[config.mk]
export PLATFORM = asap7
export DESIGN_NAME = hazard_stall_ctrl
export DESIGN_NICKNAME = d
export VERILOG_FILES = /design/src/rtl/hazard_stall_ctrl.sv
export SDC_FILE = /design/constraint.sdc
export NUM_CORES = 1
export LEC_CHECK = 0
export ABC_AREA = 1
export BUFFER_PORTS_ARGS = -buffer_cell BUFx2_ASAP7_75t_R
export CORE_UTILIZATION = 40
export CORNER = BC
export DETAILED_ROUTE_END_ITERATION = 10
export PLACE_DENSITY = 0.66
export SLEW_MARGIN = 30
export SYNTH_ARGS = -nofsm -noshare
export SYNTH_HDL_FRONTEND = slang
export SYNTH_SLANG_ARGS = --single-unit
[constraint.sdc]
# times in ps, capacitances in fF
create_clock -name clk -period 220 [get_ports clk]
set_clock_uncertainty 5 [all_clocks]
set_input_delay 22 -clock clk [delete_from_list [all_inputs] [get_ports clk]]
set_output_delay 22 -clock clk [all_outputs]
set_load 3 [all_outputs]
[src/rtl/hazard_stall_ctrl.sv]
// Pipeline hazard controller: load-use and MDU-busy stalls, redirect flushes,
// and a saturating stall-cycle counter for performance debug.
module hazard_stall_ctrl #(
  parameter int unsigned MDU_LAT = 8,
  parameter int unsigned CNT_W   = 32
) (
  input  logic             clk,
  input  logic             rst_n,
  input  logic [4:0]       ID_rs,
  input  logic [4:0]       ID_rt,
  input  logic             ID_UseRs,
  input  logic             ID_UseRt,
  input  logic             ID_MemWrite,
  input  logic             ID_MduUse,
  input  logic [4:0]       EX_rt,
  input  logic             EX_RegWrite,
  input  logic             EX_MemToReg,
  input  logic             EX_MduStart,
  input  logic             EX_Redirect,
  output logic             PC_Write,
  output logic             IFID_Write,
  output logic             IFID_Flush,
  output logic             IDEX_Flush,
  output logic             MduBusy,
  output logic [CNT_W-1:0] StallCnt
);

  localparam int unsigned BW = $clog2(MDU_LAT + 1);

  typedef enum logic {
    RUN      = 1'b0,
    MDU_BUSY = 1'b1
  } state_t;

  state_t        state, state_nxt;
  logic [BW-1:0] busy_cnt, busy_cnt_nxt;
  logic          load_use;
  logic          mdu_stall;
  logic          stall;

  // A store matching only on rt gets its data via WB forwarding, so it does not stall.
  always_comb begin
    load_use  = EX_RegWrite & EX_MemToReg & (EX_rt != 5'd0) &
                ((ID_UseRs & (ID_rs == EX_rt)) |
                 (ID_UseRt & (ID_rt == EX_rt) & ~ID_MemWrite));
    mdu_stall = (state == MDU_BUSY) & ID_MduUse;
    stall     = (load_use | mdu_stall) & ~EX_Redirect;
  end

  always_ff @(posedge clk or negedge rst_n) begin
    if (!rst_n) begin
      state    <= RUN;
      busy_cnt <= '0;
    end else begin
      state    <= state_nxt;
      busy_cnt <= busy_cnt_nxt;
    end
  end

  // Next state and pipeline controls; outputs are forced to free-run while in reset.
  always_comb begin
    state_nxt    = state;
    busy_cnt_nxt = busy_cnt;
    PC_Write     = 1'b1;
    IFID_Write   = 1'b1;
    IFID_Flush   = 1'b0;
    IDEX_Flush   = 1'b0;

    unique case (state)
      RUN: begin
        if (EX_MduStart) begin
          state_nxt    = MDU_BUSY;
          busy_cnt_nxt = BW'(MDU_LAT);
        end
      end
      MDU_BUSY: begin
        if (EX_MduStart) begin
          busy_cnt_nxt = BW'(MDU_LAT);
        end else if (busy_cnt == BW'(1)) begin
          state_nxt    = RUN;
          busy_cnt_nxt = '0;
        end else begin
          busy_cnt_nxt = busy_cnt - BW'(1);
        end
      end
      default: begin
        state_nxt    = RUN;
        busy_cnt_nxt = '0;
      end
    endcase

    if (rst_n) begin
      if (EX_Redirect) begin
        IFID_Flush = 1'b1;
        IDEX_Flush = 1'b1;
      end else if (stall) begin
        PC_Write   = 1'b0;
        IFID_Write = 1'b0;
        IDEX_Flush = 1'b1;
      end
    end
  end

  assign MduBusy = (state == MDU_BUSY);

  // Saturating stall-cycle counter.
  always_ff @(posedge clk or negedge rst_n) begin
    if (!rst_n) begin
      StallCnt <= '0;
    end else if (stall && (StallCnt != {CNT_W{1'b1}})) begin
      StallCnt <= StallCnt + CNT_W'(1);
    end
  end

endmodule

; ---- Word-level counts from Yosys, hierarchy flattened
; Cells that the tools add are included.
; Widths: inputs -> output; s select.
[word_totals]
register_bits = 37
latch_bits = 0
mem_bits_rw = 0
romBits = 0
input_bits = 25
word_cells = 41
memories = 0
[op_classes]
add_sub_neg = 2
mul = 0
n_div = 0
n_lt_le_gt_ge = 0
n_eq_ne = 5
shifts = 0
muxes = 16
bitwise = 13
n_reduce_logical = 2
[op_table]
columns = cell, n
row1 = $add 32x1->32 const B, 1
row2 = $ne 32x32->1 const B, 1
row3 = $mux 4, 3
row4 = $mux 1, 11
row5 = $eq 5x5->1, 2
row6 = $and 1x1->1, 8
row7 = $pmux 4 s2, 1
row8 = $reduce_bool 5->1, 1
row9 = $eq 4x1->1 const B, 1
row10 = $sub 4x1->4 const B, 1
row11 = $not 1->1, 3
row12 = $ne 2x2->1 const B, 1
row13 = $or 1x1->1, 2
row14 = $pmux 1 s2, 1
row15 = $logic_and 1x1->1, 1

; ---- Logic depth before layout (Yosys ltp)
; Gate-level depths: netlist (run 1).
[logic_depth]
ltp_word = 10
depth_mapped = 11
mapped_depth_nobuf = 9

; ---- Least setup slack after synthesis (run 1)
; Ideal clock, no wire load.
[synth_path]
kind = register to register
startpoint = reg StallCnt[0]
endpoint = reg StallCnt[10]
setup_ps = 15.0
arrival_ps = 213.0
required_time_ps = 200.0
path_slack_ps = -13.0
stages_incl_launch_ff = 10
n_path_buf = 1
period_less_slack_ps = 233.0
cell_sequence = DFFASRHQNx1 -> NOR2x2 -> NAND3x2 -> NOR3x2 -> NAND2x2 -> NOR2x2 -> NAND2x2 -> NAND2x2 -> BUFx12f -> OAI21x1
[synth_via]
elab_chain_cells = 2
[synth_rtl]
columns = element, line
row1 = start: declaration, 25  ; output logic [CNT_W-1:0] StallCnt
row2 = start signal: assignment, 111  ; StallCnt <= StallCnt + CNT_W'(1);
row3 = branches (longest 2 deep; another with $add 32x1->32), -
; Parallel ways; which one is timed is not known.
; A chain may end at the register's enable or synchronous reset.

; ---- Worst setup path after layout (run 1)
[layout_path]
startpoint = reg StallCnt[7]
endpoint = reg StallCnt[10]
; The elaborated chain is that of the path after synthesis.

==> results.sh, run 1 <==
export IMPL_status="finished, final reports clean"
export IMPL_grt_overflow_total=0
export IMPL_wl_um=838
export IMPL_dp_cells=510
export IMPL_cp_cell_sequence="NOR2x1, NAND3x2, NOR3x2, NAND2x2, NOR2x2, NAND2x2, NAND2x2, BUFx6f, OAI21x1"
export IMPL_hp_start="EX_MduStart"
export IMPL_ff2ff_setup_slack_ps=5
export IMPL_grt_pass1_vias=3039
export IMPL_die_w_um=12.4
export IMPL_postRouteAntennaNets=0
export IMPL_whs_endpoint="MduBusy$_DFF_PN0_"
export IMPL_synth_most_common_cell="OAI21x1"
export IMPL_design_portCount=62
export IMPL_hp_class="in2reg"
export IMPL_drv_slew=0
export IMPL_start_kind="register"
export IMPL_yosysWarnings=1
export IMPL_place_area_um2=53.0
export IMPL_peakVddDrop_uv=4840
export IMPL_power_density_nw_per_um2=12300
export IMPL_max_slew_margin_pct=76.7
export IMPL_drive_gt1_share_pct=38.4
export IMPL_setup_viol=0
export IMPL_dieArea_um2=155
export IMPL_required_ps=241
export IMPL_area_delta_synth_final_pct=25.8
export IMPL_r2r_cells=9
export IMPL_utilization_pct=51.5
export IMPL_synth_compound_area_share_pct=21.3
export IMPL_hold_path_depth=4
export IMPL_diodes=0
export IMPL_fin_hold_ws_ps=9.30
export IMPL_finalHoldViolations=0
export IMPL_place_port_buffers=61
export IMPL_synth_simple_area_share_pct=26.4
export IMPL_post_route_worst_setup_slack_ps=5.45
export IMPL_clock_sinks=37
export IMPL_yosysUniqueCellTypes=33
export IMPL_synth_top_area_share_pct=32.2
export IMPL_clkLatencyLatePin_ps=39
export IMPL_internal_power_uw=398
export IMPL_chipHeight_um=12.4
export IMPL_setup_tns_ps=0
export IMPL_synth_comb_area_leader="simple AND/OR/NAND/NOR gates"
export IMPL_synthXorXnorAreaFrac_pct=11.6
export IMPL_grt_max_degree=34
export IMPL_numCtsBuffers=5
export IMPL_fin_crit_ps=215
export IMPL_path_common_cell="NAND2x2"
export IMPL_drt_iter0_markers=69
export IMPL_async_flop_share_pct=100
export IMPL_via_count=3089
export IMPL_synthAdderAreaFrac_pct=0
export IMPL_p_leak_nw=31.7
export IMPL_cts_tree="done"
export IMPL_finalNonFillerCells=529
export IMPL_crit_type="reg2reg"
export IMPL_r2r_end="StallCnt[10]$_DFFE_PN0P_"
export IMPL_grtUsageTotal_pct=7.00
export IMPL_placementRows=38
export IMPL_clkPwrFrac_pct=20.2
export IMPL_synth_top_area_cell="DFFASRHQNx1"
export IMPL_grt_pass1_wl_mm=1.39
export IMPL_worst_pin_slew_ps=74.6
export IMPL_syn_area_per_cell_um2=0.136
export IMPL_cpLargestDelayFamily="simple AND/OR/NAND/NOR gates"
export IMPL_drt_first_pass_iters=2
export IMPL_post_synth_main_area_contributors="DFFASRHQNx1 (32%), OAI21x1 (17%), XOR2x2 (9.2%), NOR2x1 (7.4%), NAND2x1 (5.4%)"
export IMPL_critPathBufInv=1
export IMPL_initial_core_util_pct=40.9
export IMPL_crit_fanout=11
export IMPL_wire_per_inst_um=1.58
export IMPL_cts_root_buf="BUFx2"
export IMPL_arrival_ps=235
export IMPL_reg2reg_from="StallCnt[7]$_DFFE_PN0P_"
export IMPL_p_seq_share_pct=35.6
export IMPL_period_share_pct=97.5
export IMPL_cts_buffer_depth=2
export IMPL_total_power_uw=676
export IMPL_m3_length_um=408
export IMPL_wl_m4_um=80
export IMPL_cp_slowest_cell="DFFASRHQNx1"
export IMPL_yosysSeqAreaShare_pct=32.2
export IMPL_p_switching_uw=277
export IMPL_synth_cells=321
export IMPL_ys_ff_latch=37
export IMPL_nNetsFinal=478
export IMPL_drc=0
export IMPL_m2Wirelength_um=315
export IMPL_slowest_delay_ps=51
export IMPL_clk_pin_slew_ps=23
export IMPL_fmax_ghz=4.66
export IMPL_power_frac_comb_pct=44.2
export IMPL_final_cell_area_um2=54.7
export IMPL_core_um2=106
export IMPL_dp_slack_ps=3.23
export IMPL_switching_share_pct=41.1
export IMPL_synthFlopType="DFFASRHQNx1"
export IMPL_endpoint_kind="register"
export IMPL_post_drt_via_cell_ratio=5.84
export IMPL_rsz0062_at_grt="no"
export IMPL_htreeDepth=2
export IMPL_maxCapViolations=0
export IMPL_place_hpwl_um=686
export IMPL_synth_area_um2=43.5
export IMPL_ys_top_cells_by_count="OAI21x1 (62), INVx1 (39), DFFASRHQNx1 (37), NOR2x1 (37), NAND2x1 (27)"
export IMPL_gp_congestion=0.516
==> tightest hold or removal path, delay by kind of cell <==
kind	cells	cell delay, ps
AO/OA/AOI/OAI	1	8
buffers and inverters	3	36
==> routing by layer <==
metal / GRT usage, % / share of wire (%) / vias to the layer above
M2: 15.5 / 38 / 1692
M3: 13.8 / 49 / 135
M4: 2.66 / 9.5 / 31
M7: 0 / 0 / -
M5: 2.40 / 4.1 / 0
M1: - / - / 1231
M6: 0 / 0 / 0
==> power by group through the flow <==
stage	clock, mW	combinational (mW)	sequential (mW)
global placement	0	0.285	0.249
finish	0.137	0.299	0.240
CTS	0.140	0.291	0.243
floorplan	0	0.217	0.247
global route	0.148	0.314	0.242
detailed placement	0	0.287	0.249
==> cell usage in the layout (no fill, tap or decap), drive strengths merged, types with 4 or more instances in the layout <==
cell type  instances
AND4               4
INV               53
NAND3              7
AOI21              8
TIEHI             37
XOR2              29
AND2               8
OA21               4
OAI21             62
DFFASRHQN         37
AND3               8
NAND2             31
AO21               6
BUF              105
NOR3               6
NOR2              41
==> cell type report <==
class | instances | area (µm²)
multi-input combinational | 221 | 25.9
sequential | 37 | 14.0
tap | 76 | 2.22
tie | 37 | 1.62
fill | 584 | 51.6
clock buffer | 7 | 0.612
timing repair buffer | 98 | 7.77
inverter | 53 | 2.58
==> flip-flops by register name, summed over array words and instances (netlist names) <==
| register | cells |
|---|---|
| StallCnt | 32 |
| busy_cnt | 4 |
| MduBusy | 1 |
==> how the worst max path moves through the flow <==
stage	from	endpoint	slack (ps)	depth (start not counted)
2_1_floorplan	StallCnt[0]$_DFFE_PN0P_	StallCnt[10]$_DFFE_PN0P_	-13	9
6_report	StallCnt[7]$_DFFE_PN0P_	StallCnt[10]$_DFFE_PN0P_	5	9
3_3_place_gp	StallCnt[9]$_DFFE_PN0P_	StallCnt[8]$_DFFE_PN0P_	7	9
3_5_place_dp	StallCnt[9]$_DFFE_PN0P_	StallCnt[7]$_DFFE_PN0P_	3	9
5_1_grt	StallCnt[9]$_DFFE_PN0P_	StallCnt[7]$_DFFE_PN0P_	0.03	9
4_1_cts	StallCnt[11]$_DFFE_PN0P_	StallCnt[7]$_DFFE_PN0P_	0.6	9
==> timing repair <==
action                                 4_1_cts  5_1_grt
pin swaps                                    0        2
setup endpoints to repair                    9       26
endpoints found under the hold margin        5        0
gates resized for setup                      1        1
setup buffers                                1        7
hold buffers                                 4        0
cloned                                       0        0
==> cell families (layout without fill, tap and decap cells) <==
family	after synthesis	count (layout)
flip-flops	37	37
other	1	37
buffers and inverters	62	158
AND/OR/NAND/NOR	109	109
AO/OA/AOI/OAI	81	81
XOR/XNOR	31	31
No activity file was read; power rests on OpenSTA's default activity.
==> run 2: changes to the inputs <==
--- a/config.mk
+++ b/config.mk
@@ -10,6 +10,7 @@
 export CORE_UTILIZATION = 40
 export CORNER = BC
 export DETAILED_ROUTE_END_ITERATION = 10
+export MAX_ROUTING_LAYER = M5
 export PLACE_DENSITY = 0.66
 export SLEW_MARGIN = 30
 export SYNTH_ARGS = -nofsm -noshare
==> run 2 against run 1 <==
  * Maximum frequency shrank 1.0%
  * Clock power grew 3%
  * Die area is the same
  * Cell area shrank 0.13%
  * Via count shrank 0.58%
  * Final cell count shrank 0.19%
  * Global-route usage grew 2.3 points
  * Wire length grew 1.6%
  * Critical endpoint is now StallCnt[29]$_DFFE_PN0P_
==> results.sh, run 2 (synthesis results as in run 1) <==
export IMPL_wl_m4_um=68
export IMPL_status="finished, final reports clean"
export IMPL_ff2ff_setup_slack_ps=3
export IMPL_largest_reg_flops=32
export IMPL_regMostFlops="StallCnt"
export IMPL_chipHeight_um=12.4
export IMPL_grt_busiest_layer="M2"
export IMPL_cts_root_buf="BUFx2"
export IMPL_dp_cells=511
export IMPL_grt_pass1_vias=3096
export IMPL_nNetsFinal=478
export IMPL_cp_slowest_cell="DFFASRHQNx1"
export IMPL_p_switching_uw=277
export IMPL_via_count=3071
export IMPL_start_kind="register"
export IMPL_m2Wirelength_um=334
export IMPL_cpLargestDelayFamily="simple AND/OR/NAND/NOR gates"
export IMPL_grtUsagem3_pct=14.7
export IMPL_cts_buffer_depth=2
export IMPL_internal_power_uw=403
export IMPL_diodes=0
export IMPL_r2r_cells=8
export IMPL_endpoint_kind="register"
export IMPL_place_port_buffers=61
export IMPL_htreeDepth=2
export IMPL_area_delta_synth_final_pct=25.6
export IMPL_rsz0062_at_grt="yes"
export IMPL_switching_share_pct=40.7
export IMPL_initial_core_util_pct=40.9
export IMPL_numCtsBuffers=5
export IMPL_wire_per_inst_um=1.61
export IMPL_p_leak_nw=31.6
export IMPL_postRouteAntennaNets=0
export IMPL_power_density_nw_per_um2=12400
export IMPL_place_area_um2=53.0
export IMPL_period_share_pct=98.5
export IMPL_final_cell_area_um2=54.7
export IMPL_place_hpwl_um=691
export IMPL_clock_sinks=37
export IMPL_grt_pass1_wl_mm=1.41
export IMPL_dieArea_um2=155
export IMPL_required_ps=239
export IMPL_cts_tree="done"
export IMPL_r2r_end="StallCnt[29]$_DFFE_PN0P_"
export IMPL_max_slew_margin_pct=73.1
export IMPL_core_um2=106
export IMPL_arrival_ps=236
export IMPL_layout_commonest_cell="BUFx2"
export IMPL_use_m4_pct=2.29
export IMPL_gp_congestion=0.560
export IMPL_maxCapViolations=0
export IMPL_critPathBufInv=1
export IMPL_worst_pin_slew_ps=86.0
export IMPL_clkLatencyLatePin_ps=39
export IMPL_grt_overflow_total=0
export IMPL_setup_viol=0
export IMPL_reg2reg_from="StallCnt[3]$_DFFE_PN0P_"
export IMPL_final_cell_mix="BUFx2 (70), OAI21x1 (62), INVx1 (39)"
export IMPL_post_drt_via_cell_ratio=5.82
export IMPL_die_w_um=12.4
export IMPL_clkPwrFrac_pct=20.7
export IMPL_finalHoldViolations=0
export IMPL_drive_gt1_share_pct=38.3
export IMPL_drt_first_pass_iters=2
export IMPL_crit_fanout=4
export IMPL_drc=0
export IMPL_whs_endpoint="MduBusy$_DFF_PN0_"
export IMPL_m3_length_um=421
export IMPL_wl_um=851
export IMPL_design_portCount=62
export IMPL_hp_start="EX_MduStart"
export IMPL_drv_slew=0
export IMPL_slowest_delay_ps=51
export IMPL_fillCellCount=599
export IMPL_grtUsageTotal_pct=9.27
export IMPL_finalNonFillerCells=528
export IMPL_cp_cell_sequence="NOR2x1, NAND3x2, BUFx3, NOR3x1, NAND2x1, OR2x2, XOR2x2, AOI21x1"
export IMPL_clk_pin_slew_ps=24
export IMPL_hold_path_depth=4
export IMPL_m2_usage_pct=15.6
export IMPL_fmax_ghz=4.61
export IMPL_placementRows=38
export IMPL_hp_class="in2reg"
export IMPL_power_frac_comb_pct=43.7
export IMPL_crit_type="reg2reg"
export IMPL_grt_max_degree=34
export IMPL_p_seq_share_pct=35.6
export IMPL_drt_iter0_markers=43
export IMPL_fin_crit_ps=217
export IMPL_peakVddDrop_uv=4860
## run 2: metrics by stage
| step | util (%) | hold WS, ps | setup TNS (ps) | total power, mW | setup slack (ps) |
|---|---|---|---|---|---|
| after CTS | 50.9 | 7.79 | 0 | 0.677 | 0.485 |
| after global placement | 49.8 | 22.3 | 0 | 0.534 | 7.48 |
| after floorplan | - | 0.0965 | -260 | 0.464 | -13.0 |
| after global routing | 51.4 | 8.45 | -39.6 | 0.708 | -4.25 |
| final | 51.4 | 8.89 | 0 | 0.680 | 3.28 |
| after detailed placement | 49.8 | 22.3 | 0 | 0.536 | 1.34 |
## run 2: layout make-up
cell class / instances / area (µm²) / share of cell area, %
tie cells: 37 / 1.62 / 2.96
flip-flops and latches: 37 / 14.0 / 25.7
clock buffers: 6 / 0.598 / 1.09
inverters: 53 / 2.58 / 4.72
multi-input cells: 221 / 25.9 / 47.4
well taps: 76 / 2.22 / 4.05
repair buffers: 98 / 7.71 / 14.1
## run 2: worst register-to-register path, stage by stage (launching register included)
cell and delay, ps:
DFFASRHQNx1 51, NOR2x1 21, NAND3x2 20, BUFx3 20, NOR3x1 20, NAND2x1 18
OR2x2 20, XOR2x2 20, AOI21x1 8
## run 2: repair_timing
item                                   4_1_cts  5_1_grt
endpoints found under the hold margin        5        0
pin swaps                                    0       13
setup endpoints to repair                    9       28
gates resized for setup                      1        1
setup buffers                                1        6
hold buffers                                 4        0
## run 2: power by group through the flow
stage / Combinational [mW] / Clock [mW] / Sequential (mW)
floorplan: 0.217 / 0 / 0.247
CTS: 0.290 / 0.144 / 0.243
finish: 0.297 / 0.141 / 0.242
detailed placement: 0.287 / 0 / 0.249
global placement: 0.285 / 0 / 0.249
global route: 0.312 / 0.152 / 0.244
## run 2: worst max path at each step
| stage | start | endpoint | slack (ps) | depth (start not counted) |
|---|---|---|---|---|
| after floorplan | StallCnt[0]$_DFFE_PN0P_ | StallCnt[10]$_DFFE_PN0P_ | -13 | 9 |
| after global placement | StallCnt[9]$_DFFE_PN0P_ | StallCnt[6]$_DFFE_PN0P_ | 7 | 9 |
| after detailed placement | StallCnt[9]$_DFFE_PN0P_ | StallCnt[7]$_DFFE_PN0P_ | 1 | 9 |
| after CTS | StallCnt[3]$_DFFE_PN0P_ | StallCnt[7]$_DFFE_PN0P_ | 0.5 | 9 |
| after global routing | StallCnt[3]$_DFFE_PN0P_ | StallCnt[9]$_DFFE_PN0P_ | -4 | 9 |
| final | StallCnt[3]$_DFFE_PN0P_ | StallCnt[29]$_DFFE_PN0P_ | 3 | 8 |
## run 2: per-layer routing
metal	share of wire, %	vias to the layer above
M7	0	-
M6	0	0
M5	3.2	0
M4	8.0	28
M3	49	139
M2	39	1675
M1	-	1229
==> run 3: changes to the inputs <==
--- a/config.mk
+++ b/config.mk
@@ -7,11 +7,11 @@
 export LEC_CHECK = 0
 export ABC_AREA = 1
 export BUFFER_PORTS_ARGS = -buffer_cell BUFx2_ASAP7_75t_R
-export CORE_UTILIZATION = 40
+export CORE_UTILIZATION = 55
 export CORNER = BC
 export DETAILED_ROUTE_END_ITERATION = 10
 export MAX_ROUTING_LAYER = M5
-export PLACE_DENSITY = 0.66
+export PLACE_DENSITY = 0.8
 export SLEW_MARGIN = 30
 export SYNTH_ARGS = -nofsm -noshare
 export SYNTH_HDL_FRONTEND = slang
==> constraint.sdc (replaced) <==
# times in ps, capacitances in fF
create_clock -name clk -period 219 [get_ports clk]
set_clock_uncertainty 5 [all_clocks]
set_input_delay 21.9 -clock clk [delete_from_list [all_inputs] [get_ports clk]]
set_output_delay 21.9 -clock clk [all_outputs]
set_load 3 [all_outputs]
==> run 3 against run 2 <==
  * Critical path depth down 1
  * Maximum frequency rose by 1.1%
  * Cell area shrank 0.27%
  * Total power grew 1.3%
==> results.sh, run 3 (synthesis results as in run 1) <==
export IMPL_clkLatencyLatePin_ps=38
export IMPL_utilization_pct=71.3
export IMPL_setup_viol=0
export IMPL_dieArea_um2=119
export IMPL_crit_type="reg2reg"
export IMPL_maxCapViolations=0
export IMPL_grt_pass1_vias=3064
export IMPL_placementRows=32
export IMPL_grt_max_degree=38
export IMPL_initial_core_util_pct=56.9
export IMPL_crit_start="StallCnt[9]$_DFFE_PN0P_"
export IMPL_post_drt_via_cell_ratio=6.12
export IMPL_post_route_worst_setup_slack_ps=4.60
export IMPL_postRouteAntennaNets=0
export IMPL_power_density_nw_per_um2=12600
export IMPL_area_delta_synth_final_pct=25.3
export IMPL_p_leak_nw=32.0
export IMPL_grt_overflow_total=0
export IMPL_finalNonFillerCells=516
export IMPL_finalHoldViolations=0
export IMPL_chipHeight_um=10.9
export IMPL_endpoint_kind="register"
export IMPL_htreeDepth=2
export IMPL_clk_pin_slew_ps=24
export IMPL_design_portCount=62
export IMPL_total_power_uw=689
export IMPL_regMostFlops="StallCnt"
export IMPL_cts_buffer_depth=2
export IMPL_r2r_cells=7
export IMPL_clock_sinks=37
export IMPL_fmax_ghz=4.66
export IMPL_cts_tree="done"
export IMPL_period_share_pct=97.9
export IMPL_core_um2=76.5
export IMPL_ff2ff_setup_slack_ps=5
export IMPL_dp_cells=496
export IMPL_cts_root_buf="BUFx2"
export IMPL_diodes=0
export IMPL_start_kind="register"
export IMPL_hp_class="in2async"
export IMPL_status="finished, final reports clean"
export IMPL_drt_iter0_markers=27
export IMPL_place_hpwl_um=644
export IMPL_via_count=3156
export IMPL_grt_pass1_wl_mm=1.33
export IMPL_multi_input_area_um2=25.9
export IMPL_r2r_end="StallCnt[23]$_DFFE_PN0P_"
export IMPL_reg2reg_from="StallCnt[9]$_DFFE_PN0P_"
export IMPL_place_port_buffers=61
export IMPL_setup_worst_path_end="StallCnt[23]$_DFFE_PN0P_"
export IMPL_drc=0
export IMPL_required_ps=238
export IMPL_fillCellCount=424
export IMPL_final_cell_mix="BUFx2 (68), OAI21x1 (62), INVx1 (39)"
export IMPL_max_slew_margin_pct=70.6
export IMPL_regArea_um2=14.0
export IMPL_peakVddDrop_uv=3640
export IMPL_layout_commonest_cell="BUFx2"
export IMPL_dp_slack_ps=4.45
export IMPL_wl_um=813
export IMPL_gp_congestion=0.577
export IMPL_arrival_ps=233
export IMPL_nNetsFinal=477
export IMPL_die_w_um=10.9
export IMPL_worst_pin_slew_ps=94.2
export IMPL_fin_crit_ps=214
export IMPL_crit_fanout=5
export IMPL_drv_slew=0
export IMPL_grtUsageTotal_pct=10.9
export IMPL_drive_gt1_share_pct=38.3
export IMPL_drt_first_pass_iters=4
export IMPL_wire_per_inst_um=1.58
export IMPL_largest_reg_flops=32
export IMPL_numCtsBuffers=5
[run 3: worst max-delay path, cell delays in order, from the launching register on]
cell	delay [ps]
DFFASRHQNx1	54
NOR2x2	18
NAND3x2	21
NOR3x2	17
BUFx3	22
NAND3x1	25
XOR2x2	29
AOI21x1	9
[run 3: area by class of cell]
class                           instances  share of cell area [%]
Sequential cell                        37                    25.7
Inverter                               53                    4.73
Timing Repair Buffer                   97                    14.5
Tap cell                               64                    3.42
Multi-Input combinational cell        221                    47.5
Tie cell                               37                    2.97
Clock buffer                            7                    1.12
[run 3: metal layers]
metal  wire (µm)  track usage, %
M7             0               -
M6             0               -
M5            19            1.88
M4            55            2.44
M3           439            18.1
M2           298            17.9
[run 3: where the power goes]
group | switching (mW) | internal [mW] | leakage, nW
sequential | 0.0283 | 0.214 | 3.99
combinational | 0.173 | 0.138 | 27.6
clock | 0.0796 | 0.0571 | 0.413
[run 3: stage by stage]
step / hold slack [ps] / TNS, ps / area (µm²)
detailed placement: 37.7 / 0 / 52.5
finish: 3.64 / 0 / 54.5
global route: 3.57 / -0.881 / 54.5
global placement: 37.0 / 0 / 52.5
floorplan: -0.00350 / -280 / 45.1
CTS: 4.36 / 0 / 53.1
[run 3: timing repair]
action | CTS | global route
resized for setup | 0 | 5
hold buffers | 1 | 0
setup buffers | 0 | 12
endpoints found under the hold margin | 1 | 0
endpoints found under the setup margin | 0 | 31
[run 3: how the worst min path moves through the flow]
stage	startpoint	end	cells past startpoint
floorplan	rst_n	MduBusy$_DFF_PN0_	0
global placement	MduBusy$_DFF_PN0_	MduBusy$_DFF_PN0_	1
detailed placement	MduBusy$_DFF_PN0_	MduBusy$_DFF_PN0_	1
CTS	rst_n	MduBusy$_DFF_PN0_	2
global route	rst_n	busy_cnt[3]$_DFFE_PN0P_	2
finish	rst_n	busy_cnt[0]$_DFFE_PN0P_	2
